===== src/rtl/alu_cmd_sequencer_pkg.sv =====
// rtl/alu_cmd_sequencer_pkg.sv - opcode fields, FSM state codes and flag layout shared by the ALU command sequencer
package alu_cmd_sequencer_pkg;

  // Opcode byte field positions
  localparam int SEL_LSB      = 0;
  localparam int ACC_SRC_BIT  = 3;
  localparam int FLAGS_EN_BIT = 4;
  localparam int RSVD_LSB     = 5;
  localparam int RSVD_MSB     = 7;

  // Flags byte bit positions
  localparam int FLAG_CARRY_BIT = 0;
  localparam int FLAG_ZERO_BIT  = 1;

  // Response byte returned for an opcode with reserved bits set
  localparam logic [7:0] ERR_BYTE_DEFAULT = 8'hEE;

  // FSM state encodings
  localparam logic [2:0] ST_IDLE     = 3'd0;
  localparam logic [2:0] ST_GET_A    = 3'd1;
  localparam logic [2:0] ST_GET_B    = 3'd2;
  localparam logic [2:0] ST_EXEC     = 3'd3;
  localparam logic [2:0] ST_SEND_RES = 3'd4;
  localparam logic [2:0] ST_SEND_FLG = 3'd5;
  localparam logic [2:0] ST_ERR      = 3'd6;

  // Build the flags byte from the stored zero and carry indications
  function automatic logic [7:0] make_flags(input logic zero, input logic carry);
    logic [7:0] f;
    f = 8'h00;
    f[FLAG_ZERO_BIT]  = zero;
    f[FLAG_CARRY_BIT] = carry;
    return f;
  endfunction

endpackage


===== src/rtl/alu_cmd_sequencer.sv =====
// rtl/alu_cmd_sequencer.sv - byte-stream command front-end driving an external combinational ALU
module alu_cmd_sequencer
  import alu_cmd_sequencer_pkg::*;
#(
  parameter int                DATA_W   = 8,
  parameter int                SEL_W    = 3,
  parameter logic [DATA_W-1:0] ERR_BYTE = ERR_BYTE_DEFAULT
) (
  input  logic              clk,
  input  logic              rst,
  input  logic [DATA_W-1:0] in_data,
  input  logic              in_valid,
  output logic              in_ready,
  output logic [DATA_W-1:0] out_data,
  output logic              out_valid,
  input  logic              out_ready,
  output logic [DATA_W-1:0] alu_a,
  output logic [DATA_W-1:0] alu_b,
  output logic [SEL_W-1:0]  alu_sel,
  input  logic [DATA_W-1:0] alu_result,
  input  logic              alu_carry,
  output logic              cmd_err,
  output logic              busy
);

  logic [2:0]        state_q, state_d;
  logic [SEL_W-1:0]  sel_q, sel_d;
  logic              flags_en_q, flags_en_d;
  logic [DATA_W-1:0] alu_a_q, alu_a_d;
  logic [DATA_W-1:0] alu_b_q, alu_b_d;
  logic [SEL_W-1:0]  alu_sel_q, alu_sel_d;
  logic [DATA_W-1:0] res_q, res_d;
  logic              carry_q, carry_d;
  logic [DATA_W-1:0] acc_q, acc_d;
  logic              cmd_err_q, cmd_err_d;

  // The response stream is driven straight from state so data and valid stay frozen under backpressure
  always_comb begin
    in_ready  = (state_q == ST_IDLE) || (state_q == ST_GET_A) || (state_q == ST_GET_B);
    out_valid = (state_q == ST_SEND_RES) || (state_q == ST_SEND_FLG) || (state_q == ST_ERR);
    case (state_q)
      ST_SEND_RES: out_data = res_q;
      ST_SEND_FLG: out_data = DATA_W'(make_flags(res_q == '0, carry_q));
      ST_ERR:      out_data = ERR_BYTE;
      default:     out_data = '0;
    endcase
  end

  assign alu_a   = alu_a_q;
  assign alu_b   = alu_b_q;
  assign alu_sel = alu_sel_q;
  assign cmd_err = cmd_err_q;
  assign busy    = (state_q != ST_IDLE);

  // Next-state and datapath update; in_ready is 1 in every input-collecting state so in_valid alone marks a transfer there
  always_comb begin
    state_d    = state_q;
    sel_d      = sel_q;
    flags_en_d = flags_en_q;
    alu_a_d    = alu_a_q;
    alu_b_d    = alu_b_q;
    alu_sel_d  = alu_sel_q;
    res_d      = res_q;
    carry_d    = carry_q;
    acc_d      = acc_q;
    cmd_err_d  = 1'b0;
    case (state_q)
      ST_IDLE: begin
        if (in_valid) begin
          if (in_data[RSVD_MSB:RSVD_LSB] != '0) begin
            // Malformed opcode leaves every operand and the accumulator untouched
            state_d   = ST_ERR;
            cmd_err_d = 1'b1;
          end else begin
            sel_d      = in_data[SEL_LSB +: SEL_W];
            flags_en_d = in_data[FLAGS_EN_BIT];
            if (in_data[ACC_SRC_BIT]) begin
              alu_a_d = acc_q;
              state_d = ST_GET_B;
            end else begin
              state_d = ST_GET_A;
            end
          end
        end
      end
      ST_GET_A: begin
        if (in_valid) begin
          alu_a_d = in_data;
          state_d = ST_GET_B;
        end
      end
      ST_GET_B: begin
        if (in_valid) begin
          alu_b_d   = in_data;
          alu_sel_d = sel_q;
          state_d   = ST_EXEC;
        end
      end
      ST_EXEC: begin
        // ALU inputs have been stable for a full cycle here
        res_d   = alu_result;
        carry_d = alu_carry;
        acc_d   = alu_result;
        state_d = ST_SEND_RES;
      end
      ST_SEND_RES: begin
        if (out_ready) state_d = flags_en_q ? ST_SEND_FLG : ST_IDLE;
      end
      ST_SEND_FLG: begin
        if (out_ready) state_d = ST_IDLE;
      end
      ST_ERR: begin
        if (out_ready) state_d = ST_IDLE;
      end
      default: state_d = ST_IDLE;
    endcase
  end

  // Register update; reset discards any partial command or pending response
  always_ff @(posedge clk) begin
    if (rst) begin
      state_q    <= ST_IDLE;
      sel_q      <= '0;
      flags_en_q <= 1'b0;
      alu_a_q    <= '0;
      alu_b_q    <= '0;
      alu_sel_q  <= '0;
      res_q      <= '0;
      carry_q    <= 1'b0;
      acc_q      <= '0;
      cmd_err_q  <= 1'b0;
    end else begin
      state_q    <= state_d;
      sel_q      <= sel_d;
      flags_en_q <= flags_en_d;
      alu_a_q    <= alu_a_d;
      alu_b_q    <= alu_b_d;
      alu_sel_q  <= alu_sel_d;
      res_q      <= res_d;
      carry_q    <= carry_d;
      acc_q      <= acc_d;
      cmd_err_q  <= cmd_err_d;
    end
  end

endmodule


===== config.mk =====
export PLATFORM = asap7
export DESIGN_NAME = alu_cmd_sequencer
export DESIGN_NICKNAME = d
export VERILOG_FILES = /design/src/rtl/alu_cmd_sequencer_pkg.sv /design/src/rtl/alu_cmd_sequencer.sv
export SDC_FILE = /design/constraint.sdc
export NUM_CORES = 1
export LEC_CHECK = 0
export ABC_AREA = 1
export BUFFER_PORTS_ARGS = -buffer_cell BUFx2_ASAP7_75t_R
export CELL_PAD_IN_SITES_DETAIL_PLACEMENT = 1
export CELL_PAD_IN_SITES_GLOBAL_PLACEMENT = 1
export CORE_ASPECT_RATIO = 2
export CORE_MARGIN = 1.2
export CORE_UTILIZATION = 43
export CORNER = WC
export DETAILED_ROUTE_END_ITERATION = 6
export GPL_TIMING_DRIVEN = 0
export PLACE_DENSITY_LB_ADDON = 0.1
export SYNTH_ARGS = -nofsm -noshare
export SYNTH_HDL_FRONTEND = slang
export SYNTH_SLANG_ARGS = --single-unit

===== constraint.sdc =====
# times in ps, capacitances in fF
create_clock -name clk -period 390 [get_ports clk]
set_input_delay 78 -clock clk [delete_from_list [all_inputs] [get_ports clk]]
set_output_delay 78 -clock clk [all_outputs]
set_load 0.5 [all_outputs]

== After elaboration in Yosys (flattened, before gate mapping) ==
Index checks and enable logic that the tools add are counted.

* Bitwise logic cells: 3
* Multiplexer cells: 16
* Add/sub/neg operators: 0
* Reduce and logical (&&, ||, !) cells: 15
* Eq/ne operators: 13
* Magnitude comparators: 0
* Shifts and indexed selects: 0
* Divide/modulo/power cells: 0
* $mul: 0

{| class="wikitable"
|+ Operator list
! kind !! count
|-
| $mux 8 || 4
|-
| $pmux 8 s3 || 1
|-
| $mux 3 || 7
|-
| $pmux 3 s6 || 1
|-
| $pmux 8 s2 || 1
|-
| $ne 2x2->1 const B || 6
|-
| $reduce_and 5->1 || 2
|-
| $eq 3x3->1 const B || 3
|-
| $logic_not 8->1 || 1
|-
| $eq 3x2->1 const B || 2
|-
| $reduce_bool 3->1 || 2
|-
| $logic_or 1x1->1 || 4
|-
| $eq 3x1->1 const B || 1
|-
| $logic_not 3->1 || 1
|-
| $not 1->1 || 3
|-
| $reduce_and 3->1 || 1
|-
| $reduce_or 3->1 || 1
|-
| $mux 2 || 1
|-
| $ne 2x1->1 const B || 1
|-
| $reduce_and 2->1 || 1
|-
| $reduce_bool 2->1 || 1
|-
| $reduce_or 2->1 || 1
|-
| $mux 1 || 1
|}

* Memories kept: 0
* Memory bits (writable): 0
* Output and inout port bits: 31
* Input bits: 21
* ROM bits: 0
* Register bits after elaboration: 36
* Bits in latches: 0

== Depth between registers and ports, before layout ==
Gate-level depths: netlist of the first run.

* Depth in word-level cells: 4
* Depth in mapped cells: 8
* Mapped depth without buffers: 6

== Worst setup path before layout of the first run ==
Ideal clock, no wire load.

* Kind: register to register
* From: register state_q[1]
* To: register alu_a_q[0] (netlist: alu_a[0])
* Data arrival time: 318.6 ps
* Stages on the path, launching flop included: 9
* Period minus slack after synthesis: 348.5 ps
* Data required time: 360.1 ps
* Setup slack: 41.5 ps
* Buffers on the path: 3
* Setup time: 29.9 ps
* Cells stage by stage: DFFHQNx1 -> BUFx12f -> NAND2x2 -> BUFx12f -> AOI211x1 -> NAND2x2 -> BUFx12f -> OAI21x1 -> NOR2x2

* Longest elaborated chain between the ends: 3
* Elaborated cells between the ends (all ways): 9
* Those cells by class: eq/ne (5); mux (1); reduce/logical (3)

{| class="wikitable"
|+ RTL lines
! item !! RTL line !! source
|-
| start, declared || alu_cmd_sequencer.sv:26 || <nowiki>logic [2:0] state_q, state_d;</nowiki>
|-
| start signal, assigned || alu_cmd_sequencer.sv:133 || <nowiki>state_q <= state_d;</nowiki>
|-
| $eq 3x1->1 / $logic_not 3->1 (equally long branches) || alu_cmd_sequencer.sv:67 || <nowiki>case (state_q)</nowiki>
|-
| $ne 2x2->1 (no source line) / $reduce_bool 2->1 (equally long branches) || n/a ||
|-
| $reduce_and 5->1 (no source line) || n/a ||
|-
| end signal, assigned || alu_cmd_sequencer.sv:136 || <nowiki>alu_a_q <= alu_a_d;</nowiki>
|-
| end, declared || alu_cmd_sequencer.sv:29 || <nowiki>logic [DATA_W-1:0] alu_a_q, alu_a_d;</nowiki>
|}

Several ways; a longest one is shown, not always the timed one.
A chain may end at the register's enable or synchronous reset.

== Final worst setup path of the first run ==
* From: register state_q[0]
* To: output out_data[1]

* Longest elaborated chain between the ends: 2
* Elaborated cells between the ends (all ways): 4
* Those cells by class: eq/ne (3); mux (1)

{| class="wikitable"
|+ RTL lines
! item !! RTL line !! source
|-
| $eq 3x3->1 || alu_cmd_sequencer.sv:41 || <nowiki>case (state_q)</nowiki>
|-
| $pmux 8 s3 (*) || alu_cmd_sequencer.sv:41 ||
|-
| end, declared || alu_cmd_sequencer.sv:14 || <nowiki>output logic [DATA_W-1:0] out_data,</nowiki>
|}

Mark *: on every way between the ends. The rest lies on a longest branch, timed or not.

==> results.txt, run 1 <==
The layer with the highest usage is M3. The path class of the tightest hold or removal check is in2reg. In this run, the number of DRC markers left after iteration 0 of detailed routing was 18. Sequential cells account for between 30% and 40% of the total power. The worst setup skew after layout came out at 4.63 ps. The post-route netlist has a little under half of its cells at a drive strength greater than 1. Counting flops with an async set or reset pin after synthesis yields a share of 0%. After synthesis, the mean cell area works out to 0.128 um^2. The largest individual stage delay along the critical path comes from the cell DFFHQNx1_ASAP7_75t_R. The most common cell in the synthesized netlist is INVx1_ASAP7_75t_R. The post-cts hold buffer count is 0. Setup repair after global routing could not meet its margin everywhere. In this run the vertical extent of the chip is 14.6 um. The number of max-capacitance violations reported came out at 0. The top-level I/O count is 52. The M2 layer usage reported by global route is 11.6%. Yosys attributes the largest share of cell area to DFFHQNx1_ASAP7_75t_R 33%, OAI21x1_ASAP7_75t_R 15%, AOI21x1_ASAP7_75t_R 6.6%, INVx1_ASAP7_75t_R 6.2%, NOR2x2_ASAP7_75t_R 4.6%. The final hold violation count came out at 0. The signal arrival time at the worst endpoint is 350 ps. Measured against its own limit, the worst slew margin works out to approximately half. The worst setup path is launched from a flop. In this run the horizontal extent of the chip is 8.49 um. The net switching share of the total power is 29.7%. The power per standard cell area came out at 5990 nW/um^2. The total global-route track usage came out at 6.70%. For this design the total switching power over the nets is around 75 uW. The wire length of the first global-routing pass came out at 1040 um. The via count of the first global-routing pass came out at 2284. The sequential share of the synthesized area is between 30% and 40%.

Once the floorplan was initialized, standard cells occupied 44.4% of the core. Timing analysis after detailed placement gives a worst setup slack of 4.14 ps. Of all nets on the critical path, the largest fanout is 4. The number of inserted filler cells in the final layout is 560. The area of the die came out at approximately 120 um^2.

The setup TNS came out at -334 ps. The share of the synthesized area in the top cell type is 32.9%. Entering global routing, the biggest net connects 12 pins. The checks that failed: setup timing.

The tightest hold margin is 30.6 ps. The H-tree depth reported by CTS came out at 2. IR analysis of the VDD net gives a maximum drop of between 1.5 and 2 mV. The number of setup violations in the final report came out at 16. Power comes to 253 uW. The count of inserted antenna diode cells is 0. The remaining number of nets flagged by the antenna check after routing is 0. The number of nets in the final layout came out at 351. The routing usage on M4 is approximately 2.4%. After detailed routing, the average wire length per cell comes to ~1.6 um.

The core area came out at 71.9 um^2. The ratio of routed vias to standard cells is approximately 5.4. In this run the critical register-to-register path is launched from state_q[2]$_SDFFE_PP0P_. The worst setup path category is reg2out. Synthesis produced 250 cells. Counting distinct cell types in the post-synthesis netlist gives 27.

For this block, the routed nets add up to 650 um of wire. The clock-pin slew on the worst setup and hold paths is 34 ps. TritonCTS built the clock tree. The count of buffers inserted at the top-level ports came out at 50. The synthesized netlist net count came out at between 200 and 300.

The yosys synthesis warning count came out at 1. Global routing used between 15 and 20% of the available M3 tracks. For this block, the via count after detailed routing is between 2000 and 2500.

The part of the total power dissipated in combinational logic is between 30 and 40%. The estimated wirelength of the detail-placed design came out at about 520 um. The share of total power dissipated in the clock network is 26.7%. The flow ran to the end, but the final reports show violations. The worst setup path startpoint is state_q[0]$_SDFFE_PP0P_. The startpoint identified for the worst hold timing path is in_data[3]. The worst path in the final design needs a cycle of 428 ps, including I/O delays and setup. STA classifies the critical path endpoint as an output port. In the routed design, unresolved DRC markers number 0. The number of placement rows came out at 44. In the synthesized netlist the dominant register cell turns out to be DFFHQNx1_ASAP7_75t_R. The share of the core filled with cells in the final layout is between 50% and 60%.

The largest buffer count on any clock path came out at 2. The required time of the critical path is 312 ps. The cell area after technology mapping is 31.9 um^2. The largest incremental delay on the critical path came out at 84 ps.

The largest area contributor in the synthesized netlist is DFFHQNx1_ASAP7_75t_R. Dividing the final minimum period by the clock period gives 110%. The critical path goes through BUFx12, INVx8, AND3x1, AND2x2, AO21x1, BUFx3. The max-slew violation count came out at 0.

Relative to the synthesized area, the layout overhead comes to 32.6%. The clock network latency to the later pin of the worst-skew pair is roughly 80 ps. The final estimated routing congestion in global placement is 0.489. The leakage power summed over all cells is about 0.6 uW. After synthesis, the most frequently instantiated cells are 45 x INVx1_ASAP7_75t_R, 42 x OAI21x1_ASAP7_75t_R, 36 x DFFHQNx1_ASAP7_75t_R. The clock sink count came out at 36. The first-pass iteration count of the detailed router is 2. For the pin with the worst max-slew slack, the measured transition is between 150 and 200 ps. The slack of the worst reg-to-reg path is -2 ps. The number of buffers inserted during clock tree synthesis is 5. The highest clock rate is 2340 MHz.

The total global routing overflow came out at 0. The setup slack after layout came out at -38.1 ps. CTS placed an instance of BUFx4_ASAP7_75t_R at the clock tree root.

The cell-internal power came out at 178 uW. The flop and latch count out of synthesis came out at 36.
[worst max-delay path, delay by kind of cell, from the launching register on]
kind | cells | cell delay [ps]
AOI/OAI and AO/OA | 1 | 29
buffers and inverters | 3 | 86
DFF | 1 | 84
and+or+nand+nor | 2 | 70
[stage by stage]
stage	std cells	instance area (um^2)
6_report	419	42.3
5_1_grt	419	42.3
4_1_cts	404	40.6
3_5_place_dp	388	38.1
3_3_place_gp	388	38.1
2_1_floorplan	250	31.9
[per-layer routing]
| metal | share of wire (%) | vias to the layer above | wire length, um |
|---|---|---|---|
| M6 | 0 | 0 | 0 |
| M3 | 55 | 69 | 359 |
| M7 | 0 | - | 0 |
| M4 | 6.3 | 30 | 41 |
| M5 | 5.1 | 0 | 33 |
| M2 | 33 | 1225 | 215 |
| M1 | - | 948 | - |
[registers in the layout (all words and copies together), names as in the netlist]
signal      count
state_q         3
alu_sel         3
acc_q           8
carry_q         1
alu_a           8
sel_q           3
alu_b           8
cmd_err         1
flags_en_q      1
[logic make-up after synthesis]
kind of cell,share of synthesized area (%)
compound gates,29.7
buf+inv,15.4
flops,32.9
simple gates,22.0
[power groups by stage]
stage               Sequential [uW]  Clock, uW  Combinational [uW]
floorplan                       102          0                55.8
global placement                103          0                70.9
detailed placement              103          0                71.4
CTS                            99.1       68.8                79.5
global route                   99.6       71.0                90.9
finish                         99.2       67.7                86.6
[final cells by class]
| class | instances | area, um^2 | share of cell area (%) |
|---|---|---|---|
| timing repair buffer | 75 | 6.34 | 15.0 |
| multi-input combinational | 143 | 16.9 | 39.9 |
| sequential | 36 | 10.5 | 24.8 |
| inverter | 47 | 2.25 | 5.30 |
| buffer | 22 | 2.76 | 6.51 |
| clock buffer | 8 | 1.04 | 2.45 |
| tap | 88 | 2.57 | 6.06 |
[path summary, 6_finish.rpt]
check	to	cells after the start
max	out_data[1]	6
max reg2reg	alu_a[7]$_SDFFE_PP0P_	10
min reg2reg	alu_b[0]$_SDFFE_PP0P_	1
min	alu_b[3]$_SDFFE_PP0P_	3
[placed cells by master, fill, tap and decap left out, types with 3 or more instances in the layout]
master,instances
AND2x2_ASAP7_75t_R,5
AND2x4_ASAP7_75t_R,4
AND3x1_ASAP7_75t_R,3
AO21x1_ASAP7_75t_R,6
AOI21x1_ASAP7_75t_R,18
BUFx12f_ASAP7_75t_R,4
BUFx2_ASAP7_75t_R,68
BUFx3_ASAP7_75t_R,11
BUFx4_ASAP7_75t_R,5
BUFx4f_ASAP7_75t_R,3
BUFx6f_ASAP7_75t_R,9
DFFHQNx1_ASAP7_75t_R,36
INVx1_ASAP7_75t_R,44
NAND2x1_ASAP7_75t_R,12
NAND2x2_ASAP7_75t_R,3
NAND3x1_ASAP7_75t_R,6
NOR2x1_ASAP7_75t_R,8
NOR2x2_ASAP7_75t_R,11
OA211x2_ASAP7_75t_R,9
OA21x2_ASAP7_75t_R,6
OAI21x1_ASAP7_75t_R,42
[timing repair]
action	4_1_cts	5_1_grt
pin swaps	5	8
resized for setup	33	15
hold endpoints to repair	0	0
setup endpoints to repair	8	29
cloned	0	1
setup buffers	9	15
No activity file was read; power rests on OpenSTA's default activity.
==> inputs of run 2 (changes only) <==
ABC_AREA = unset   (was 1)
CORE_UTILIZATION = 42   (was 43)
==> run 2 against run 1 <==
  * Sequential power hardly changed
  * Sequential share of layout area grew 2.4 points
  * Synthesized area decreased by 6.2%
  * Flip-flop and latch count stayed put
  * Design area down 8.7%
  * Total power shrank 5.3%
  * The flow still finishes with violations (setup timing)
  * Clock-buffer cell count did not move
  * Via count is 1.7% lower
==> results.txt, run 2 <==
The flow ran to the end, but the final reports show violations. The final reports fail on setup timing. The clock-pin slew on the worst setup and hold paths is 33 ps (about the same). The final hold violation count came to 0 (unchanged). The worst vdd rail ir drop is 4.93 mV (+210%). The via count of the first global-routing pass came out at 2318 (+1.5%). The total global-route track usage is 7.29% (+0.59 points). The number of inserted filler cells in the final layout came out at 546 (-2.5%).

The combined flip-flop and latch cell area came out at 10.5 um^2 (unchanged). The number of stages on the worst hold path came out at 4 (+1). Leaving out fill and tap cells, the most frequent cell in the layout is BUFx2_ASAP7_75t_R.

The required time of the critical path is 312 ps (about the same). The top cell types in the final layout, fill and taps aside, are 78 x BUFx2_ASAP7_75t_R, 36 x DFFHQNx1_ASAP7_75t_R, 35 x INVx1_ASAP7_75t_R. After synthesis, the most frequently instantiated cells are 36 x DFFHQNx1_ASAP7_75t_R, 36 x INVx1_ASAP7_75t_R, 28 x OA211x2_ASAP7_75t_R.

The remaining number of nets flagged by the antenna check after routing was 0 (unchanged). The final estimated routing congestion in global placement is 0.481 (-1.8%). The tree is rooted in a BUFx4_ASAP7_75t_R.

The share of the synthesized area in the top cell type is 35.1% (+2.2 points). The distinct cell type count of the synthesized netlist was 25 (-7.4%). The post-placement worst setup slack came out at -11.9 ps (-16.0 ps).

The total global routing overflow came out at 0 (unchanged). The yosys synthesis warning count came to 1 (unchanged). The signal arrival time at the worst endpoint was 383 ps (+33 ps). The vias after detailed routing is 2234 (-1.7%). The tightest hold margin came out at 57.6 ps (+27.0 ps). The post-synthesis compound-gate area fraction was 25.8% (-3.9 points). Setup repair after global routing could not meet its margin everywhere.

The number of setup violations in the final report came out at 11 (-5). The sequential share of the synthesized area is 35.1% (+2.2 points). The startpoint identified for the worst register-to-register timing path is state_q[0]$_SDFFE_PP0P_. The number of cells produced by synthesis is 246 (-1.6%). The worst setup path is captured at an output port. The first-pass iteration count of the detailed router came out at 2 (unchanged).

The M4 routed wirelength is 33 um (-20%). The initial detailed-routing violation count came out at 24 (+6). The setup TNS came out at -397 ps (-63.3 ps). TritonCTS built the clock tree. The average cell area after synthesis is 0.122 um^2 (-4.6%).

The leakage power summed over all cells is 0.576 uW (-6.2%). The maximum fanout encountered on the critical timing path came to 3 (-1). The wire length of the first global-routing pass came to 1100 um (+6.0%). The number of placement rows came out at 43 (-2.3%). The die height is 14.3 um (-1.7%).

Sorting the synthesized cells by area gives the leading types as DFFHQNx1_ASAP7_75t_R 35%, OA211x2_ASAP7_75t_R 11%, NAND2x1_ASAP7_75t_R 7.6%, BUFx2_ASAP7_75t_R 5.8%, BUFx6f_ASAP7_75t_R 5.8%. The worst hold path terminates at alu_a[1]$_SDFFE_PP0P_. The share of the cycle needed by the critical path after routing came out at 118% (+8.5 points).

The wire length the detailed router placed on M2 came to 223 um (+3.7%). The number of max-capacitance violations reported is 0 (unchanged). The measured slew at the worst slew-check pin is 95.8 ps (-60.1 ps). The M3 wirelength from detailed routing is 406 um (+13%).

The power per standard cell area is 6210 nW/um^2 (+3.7%). The adder and majority gate portion of the synthesized area is 0% (unchanged). The cell area after technology mapping is 29.9 um^2 (-6.2%). The slack of the worst reg-to-reg path came out at 9 ps (+10 ps). The setup slack after layout is -71.4 ps (-33.3 ps). The footprint of the multi-input gates came out at 13.9 um^2 (-18%). The starting density of the core came out at 43.8% (-0.60 points). The count of buffers inserted at the top-level ports was 51 (+2.0%).

The dominant combinational cell family by area after synthesis is compound AO/OA/AOI/OAI gates. The count of inserted antenna diode cells is 0 (unchanged). The synthesized netlist net count is 267 (-1.5%). The final routed wirelength across all metal layers is 701 um (+7.8%).

The clock network latency to the later pin of the worst-skew pair came out at 80 ps (about the same). The largest net degree at the start of global routing is 12 (unchanged). The simple-gate share of the synthesized area came out at 20.4% (-1.6 points).

The origin of the worst min-delay path is rst. The xor and xnor fraction of the mapped netlist area is 0% (unchanged). By startpoint and endpoint, the worst setup path is classified as reg2out. The top-level I/O count is 52 (unchanged). The core area is 68.3 um^2 (-4.9%).

The routed wire length per instance came to 1.73 um (+11%). The post-layout minimum cycle time came out at 461 ps (+33.3 ps). The share of the core filled with cells in the final layout was 56.5% (-2.4 points). The post-cts hold buffer count came out at 0 (unchanged). The max-slew violation count is 0 (unchanged). The worst slew slack as a fraction of its limit came to 70.0% (+19 points). The number of nets in the final layout came to 340 (-3.1%).

The H-tree depth reported by CTS is 2 (unchanged). The layout cell share with drive strength beyond 1 is 49.7% (+4.4 points). The post-detailed-route DRC marker count is 0 (unchanged). The clock sink count is 36 (unchanged). The post-synthesis to final-layout area growth is 29.0%. The worst setup skew after layout was 4.82 ps (+0.192 ps). The estimated wirelength of the detail-placed design came out at 552 um (+5.9%). The leading register cell type out of synthesis is DFFHQNx1_ASAP7_75t_R. The largest buffer count on any clock path came out at 2 (unchanged). The min-delay analysis places its worst path in the category in2reg. The largest area contributor in the synthesized netlist is DFFHQNx1_ASAP7_75t_R.

The share of synthesized flip-flops with an asynchronous set or reset is 0% (unchanged). The endpoint identified for the worst register-to-register timing path is acc_q[2]$_SDFFE_PP0P_. The ratio of routed vias to standard cells is 5.50 (+1.5%).

The logic depth of the worst register-to-register path came out at 9 (-1). The number of buffers inserted during clock tree synthesis came to 5 (unchanged). The flop and latch count out of synthesis came out at 36 (unchanged). The worst setup path is launched from a flop. The highest clock rate is 2170 MHz (-7.2%).

The chip width is 8.37 um (-1.4%). The area of the die came out at 120 um^2 (-3.1%).
run 2: changes by cell type in the layout (fill, tap and decap cells not counted), moves of 5 or more:
cell | previous run | this run
BUFx6f_ASAP7_75t_R | 9 | 17
AOI21x1_ASAP7_75t_R | 18 | 7
NAND3x1_ASAP7_75t_R | 6 | 0
INVx1_ASAP7_75t_R | 44 | 35
AOI211x1_ASAP7_75t_R | 1 | 6
AND4x1_ASAP7_75t_R | 2 | 10
NAND2x1_ASAP7_75t_R | 12 | 25
OAI21x1_ASAP7_75t_R | 42 | 3
OR3x1_ASAP7_75t_R | 0 | 9
OA211x2_ASAP7_75t_R | 9 | 28
BUFx2_ASAP7_75t_R | 68 | 78
NOR2x2_ASAP7_75t_R | 11 | 1
AO21x1_ASAP7_75t_R | 6 | 17
run 2: metrics by stage:
step	instance area, um^2	power [uW]	instances
after floorplan	29.9	163	246
after global placement	36.2	181	383
after detailed placement	36.2	182	383
after CTS	37.7	239	396
after global routing	38.6	249	406
final	38.6	240	406
run 2: repair_timing:
item,CTS,global route
resized for setup,18,9
endpoints found under the setup margin,10,29
gates cloned,0,1
pin swaps,3,2
setup buffers,7,10
run 2: worst max path at each step:
stage | startpoint | end | slack (ps)
after floorplan | state_q[2]$_SDFFE_PP0P_ | alu_b[1]$_SDFFE_PP0P_ | 31
after global placement | state_q[0]$_SDFFE_PP0P_ | out_data[1] | -12
after detailed placement | state_q[0]$_SDFFE_PP0P_ | out_data[1] | -12
after CTS | state_q[0]$_SDFFE_PP0P_ | out_data[1] | -75
after global routing | state_q[0]$_SDFFE_PP0P_ | out_data[1] | -85
final | state_q[0]$_SDFFE_PP0P_ | out_data[1] | -71
run 2: worst max-delay path, stage by stage, from the launching register on:
cell	delay, ps
DFFHQNx1_ASAP7_75t_R	85
BUFx6f_ASAP7_75t_R	35
INVx4_ASAP7_75t_R	10
BUFx6f_ASAP7_75t_R	21
AND4x1_ASAP7_75t_R	47
AND4x1_ASAP7_75t_R	47
OA21x2_ASAP7_75t_R	33
BUFx3_ASAP7_75t_R	24
run 2: cells by family (layout without fill, tap and decap cells):
| kind of cell | count (synthesis) | in the layout |
|---|---|---|
| buffers and inverters | 78 | 152 |
| AOI/OAI and AO/OA | 67 | 67 |
| and+or+nand+nor | 65 | 65 |
| DFF | 36 | 36 |
run 2: layout make-up:
cell class,count,area share (%)
Clock buffer,8,2.00
Inverter,37,4.34
Timing Repair Buffer,68,13.4
Sequential cell,36,27.2
Buffer,39,10.7
Multi-Input combinational cell,132,35.9
Tap cell,86,6.49
run 2: per-layer routing:
metal	track usage [%]	vias up	part of all wire (%)
M3	16.9	68	58
M4	2.28	32	4.7
M2	12.2	1186	32
M7	0	-	0
M1	-	948	-
M6	0	0	0
M5	3.49	0	5.4
run 2: where the power goes:
group	leakage, uW	total [uW]	switching [uW]	internal, uW
combinational	0.470	84.5	39.3	44.7
sequential	0.0934	102	4.97	97.0
clock	0.0120	53.5	27.9	25.6
==> inputs of run 3 (changes only) <==
CELL_PAD_IN_SITES_DETAIL_PLACEMENT = unset   (was 1)
CELL_PAD_IN_SITES_GLOBAL_PLACEMENT = unset   (was 1)
CORE_UTILIZATION = 55   (was 42)
PLACE_DENSITY = 0.82   (was unset)
PLACE_DENSITY_LB_ADDON = unset   (was 0.1)
==> run 3 against run 2 <==
  * The flow still finishes with violations (setup timing)
  * Critical path depth did not move
  * Clock power grew 9.5%
  * Clock skew grew 3.2 ps
  * Global-route usage up 0.45 points
  * Clock-buffer cell count did not move
==> results.txt, run 3 (synthesized netlist as in run 2, its figures left out) <==
The run finished, with violations left. The final reports fail on setup timing. The clock network latency to the later pin of the worst-skew pair is 77 ps (-2 ps). The worst setup path is launched from a flop.

The starting density of the core is 56.9% (+13 points). The total global-route track usage came out at 7.73% (+0.45 points). The critical path goes through BUFx6f, INVx4, BUFx6f, AND4x1, AND4x1, OA21x2, BUFx3.

The power per standard cell area came to 6310 nW/um^2 (+1.6%). Following the worst setup path forward leads to its endpoint at out_data[1]. The number of buffers inserted during clock tree synthesis is 5 (unchanged). The total global routing overflow was 0 (unchanged). The maximum fanout encountered on the critical timing path was 2 (-1). The final routed wirelength across all metal layers came out at 628 um (-10%). The post-placement worst setup slack was -6.55 ps (+5.35 ps). The number of setup violations in the final report is 19 (+8). The slack of the worst reg-to-reg path is -20 ps (-29 ps). The leakage power summed over all cells came out at 0.589 uW (+2.4%). The post-cts hold buffer count came to 0 (unchanged). The share of the core filled with cells in the final layout is 73.8% (+17 points).

The worst vdd rail ir drop is 4.44 mV (-9.8%). The worst setup skew after layout is 8.07 ps (+3.25 ps). The largest buffer count on any clock path came out at 2 (unchanged). The worst setup path is captured at an output port. The cell with the largest stage delay on the worst path is DFFHQNx1_ASAP7_75t_R. The launch instance of the worst register-to-register path is state_q[0]$_SDFFE_PP0P_. The initial detailed-routing violation count came to 74 (+210%).

Leaving out fill and tap cells, the most frequent cell in the layout is BUFx2_ASAP7_75t_R. TritonCTS built the clock tree. The chip width is 7.62 um (-9.0%). The tightest hold margin came to 56.1 ps (-1.51 ps). The final estimated routing congestion in global placement came out at 0.502 (+4.5%). The post-layout minimum cycle time came out at 458 ps (-2.92 ps). The first-pass iteration count of the detailed router came out at 2 (unchanged). The area of the die is 97.8 um^2 (-19%).

The largest incremental delay on the critical path is 90 ps (+4 ps). The measured slew at the worst slew-check pin came to 97.0 ps (+1.11 ps). The count of buffers inserted at the top-level ports came out at 51 (unchanged). The worst setup path is of the reg2out kind. The signal arrival time at the worst endpoint came to 380 ps (-3 ps). The core area came out at 52.6 um^2 (-23%).

The number of placement rows was 38 (-12%). The post-detailed-route DRC marker count is 0 (unchanged). The H-tree depth reported by CTS came out at 2 (unchanged).

The count of inserted antenna diode cells is 0 (unchanged). The estimated wirelength of the detail-placed design came out at 459 um (-17%). In the layout the commonest cells are 81 x BUFx2_ASAP7_75t_R, 36 x DFFHQNx1_ASAP7_75t_R, 35 x INVx1_ASAP7_75t_R. In this run the clock root is driven by a BUFx2_ASAP7_75t_R. The die height was 12.8 um (-11%).

The share of the cycle needed by the critical path after routing was 118% (-0.75 points). The clock sink count came out at 36 (unchanged). The top-level I/O count came to 52 (unchanged). The final hold violation count came out at 0 (unchanged). The wire length of the first global-routing pass is 985 um (-10%). The worst setup path startpoint is state_q[0]$_SDFFE_PP0P_. The highest clock rate came out at 2180 MHz (+0.64%). The final instance area is 38.8 um^2 (+0.49%). The remaining number of nets flagged by the antenna check after routing came out at 0 (unchanged). The required time of the critical path is 312 ps (about the same). The post-synthesis to final-layout area growth came out at 29.7%. The layout cell share with drive strength beyond 1 is 49.7% (about the same). The reg-to-reg endpoint is acc_q[2]$_SDFFE_PP0P_. The number of nets in the final layout is 342 (+0.59%).

The worst slew slack as a fraction of its limit is 69.7% (-0.35 points). The routed wire length per instance came to 1.58 um (-8.6%). The largest net degree at the start of global routing came out at 12 (unchanged).

The via count of the first global-routing pass was 2213 (-4.5%). Setup repair after global routing could not meet its margin everywhere. The area of placed instances is 35.9 um^2 (-0.81%).

The logic depth of the worst register-to-register path is 10 (+1). The ratio of routed vias to standard cells came to 5.88 (+6.9%). The setup TNS came out at -598 ps (-201 ps). The number of max-capacitance violations reported came out at 0 (unchanged). In this run the worst hold path is classified as in2reg. The max-slew violation count came out at 0 (unchanged).

In this run the most critical hold path is launched from rst. The clock-pin slew on the worst setup and hold paths came out at 53 ps (+20 ps). The setup slack after layout is -68.5 ps (+2.92 ps).

The vias after detailed routing came out at 2340 (+4.7%).
[run 3: cell count changes in the layout (fill, tap and decap cells not counted), sizes merged]
cell	before	now
BUF	115	117
[run 3: final cells by class]
type / count / area (um^2)
buffer: 41 / 4.27
clock buffer: 8 / 0.889
fill: 293 / 13.8
inverter: 37 / 1.68
multi-input combinational: 132 / 13.9
sequential: 36 / 10.5
tap: 76 / 2.22
timing repair buffer: 68 / 5.41
[run 3: worst min path at each step]
stage | to | cells past startpoint
3_3_place_gp | alu_a[7]$_SDFFE_PP0P_ | 1
2_1_floorplan | alu_a[0]$_SDFFE_PP0P_ | 1
4_1_cts | alu_a[1]$_SDFFE_PP0P_ | 4
5_1_grt | alu_a[2]$_SDFFE_PP0P_ | 4
3_5_place_dp | alu_a[0]$_SDFFE_PP0P_ | 1
6_report | alu_a[1]$_SDFFE_PP0P_ | 4
[run 3: critical path, delay by kind of cell (launching register included)]
family	cells	cell delay [ps]
AOI/OAI and AO/OA	1	33
and+or+nand+nor	2	89
DFF	1	90
buffers and inverters	4	90
[run 3: what timing repair did]
item	4_1_cts	5_1_grt
gates cloned	0	2
endpoints found under the setup margin	14	26
gates resized for setup	19	13
pin swaps	3	3
setup buffers	7	8
[run 3: metrics by stage]
stage          cells  total power [uW]
2_1_floorplan    246               163
4_1_cts          388               242
5_1_grt          398               253
3_3_place_gp     373               180
6_report         398               245
3_5_place_dp     373               181
[run 3: layer usage]
layer	GRT usage (%)	routed length (um)	vias to the layer above
M1	-	-	952
M2	16.1	227	1230
M3	16.4	318	135
M4	2.45	60	23
M5	2.54	21	0
M6	0	0	0
M7	0	0	-
[run 3: power breakdown]
group / leakage [uW] / total, uW / switching (uW) / internal, uW
Sequential: 0.0934 / 101 / 4.78 / 96.6
Clock: 0.0151 / 58.6 / 27.9 / 30.7
Combinational: 0.481 / 85.0 / 39.2 / 45.4
Total: 0.589 / 245 / 71.8 / 173
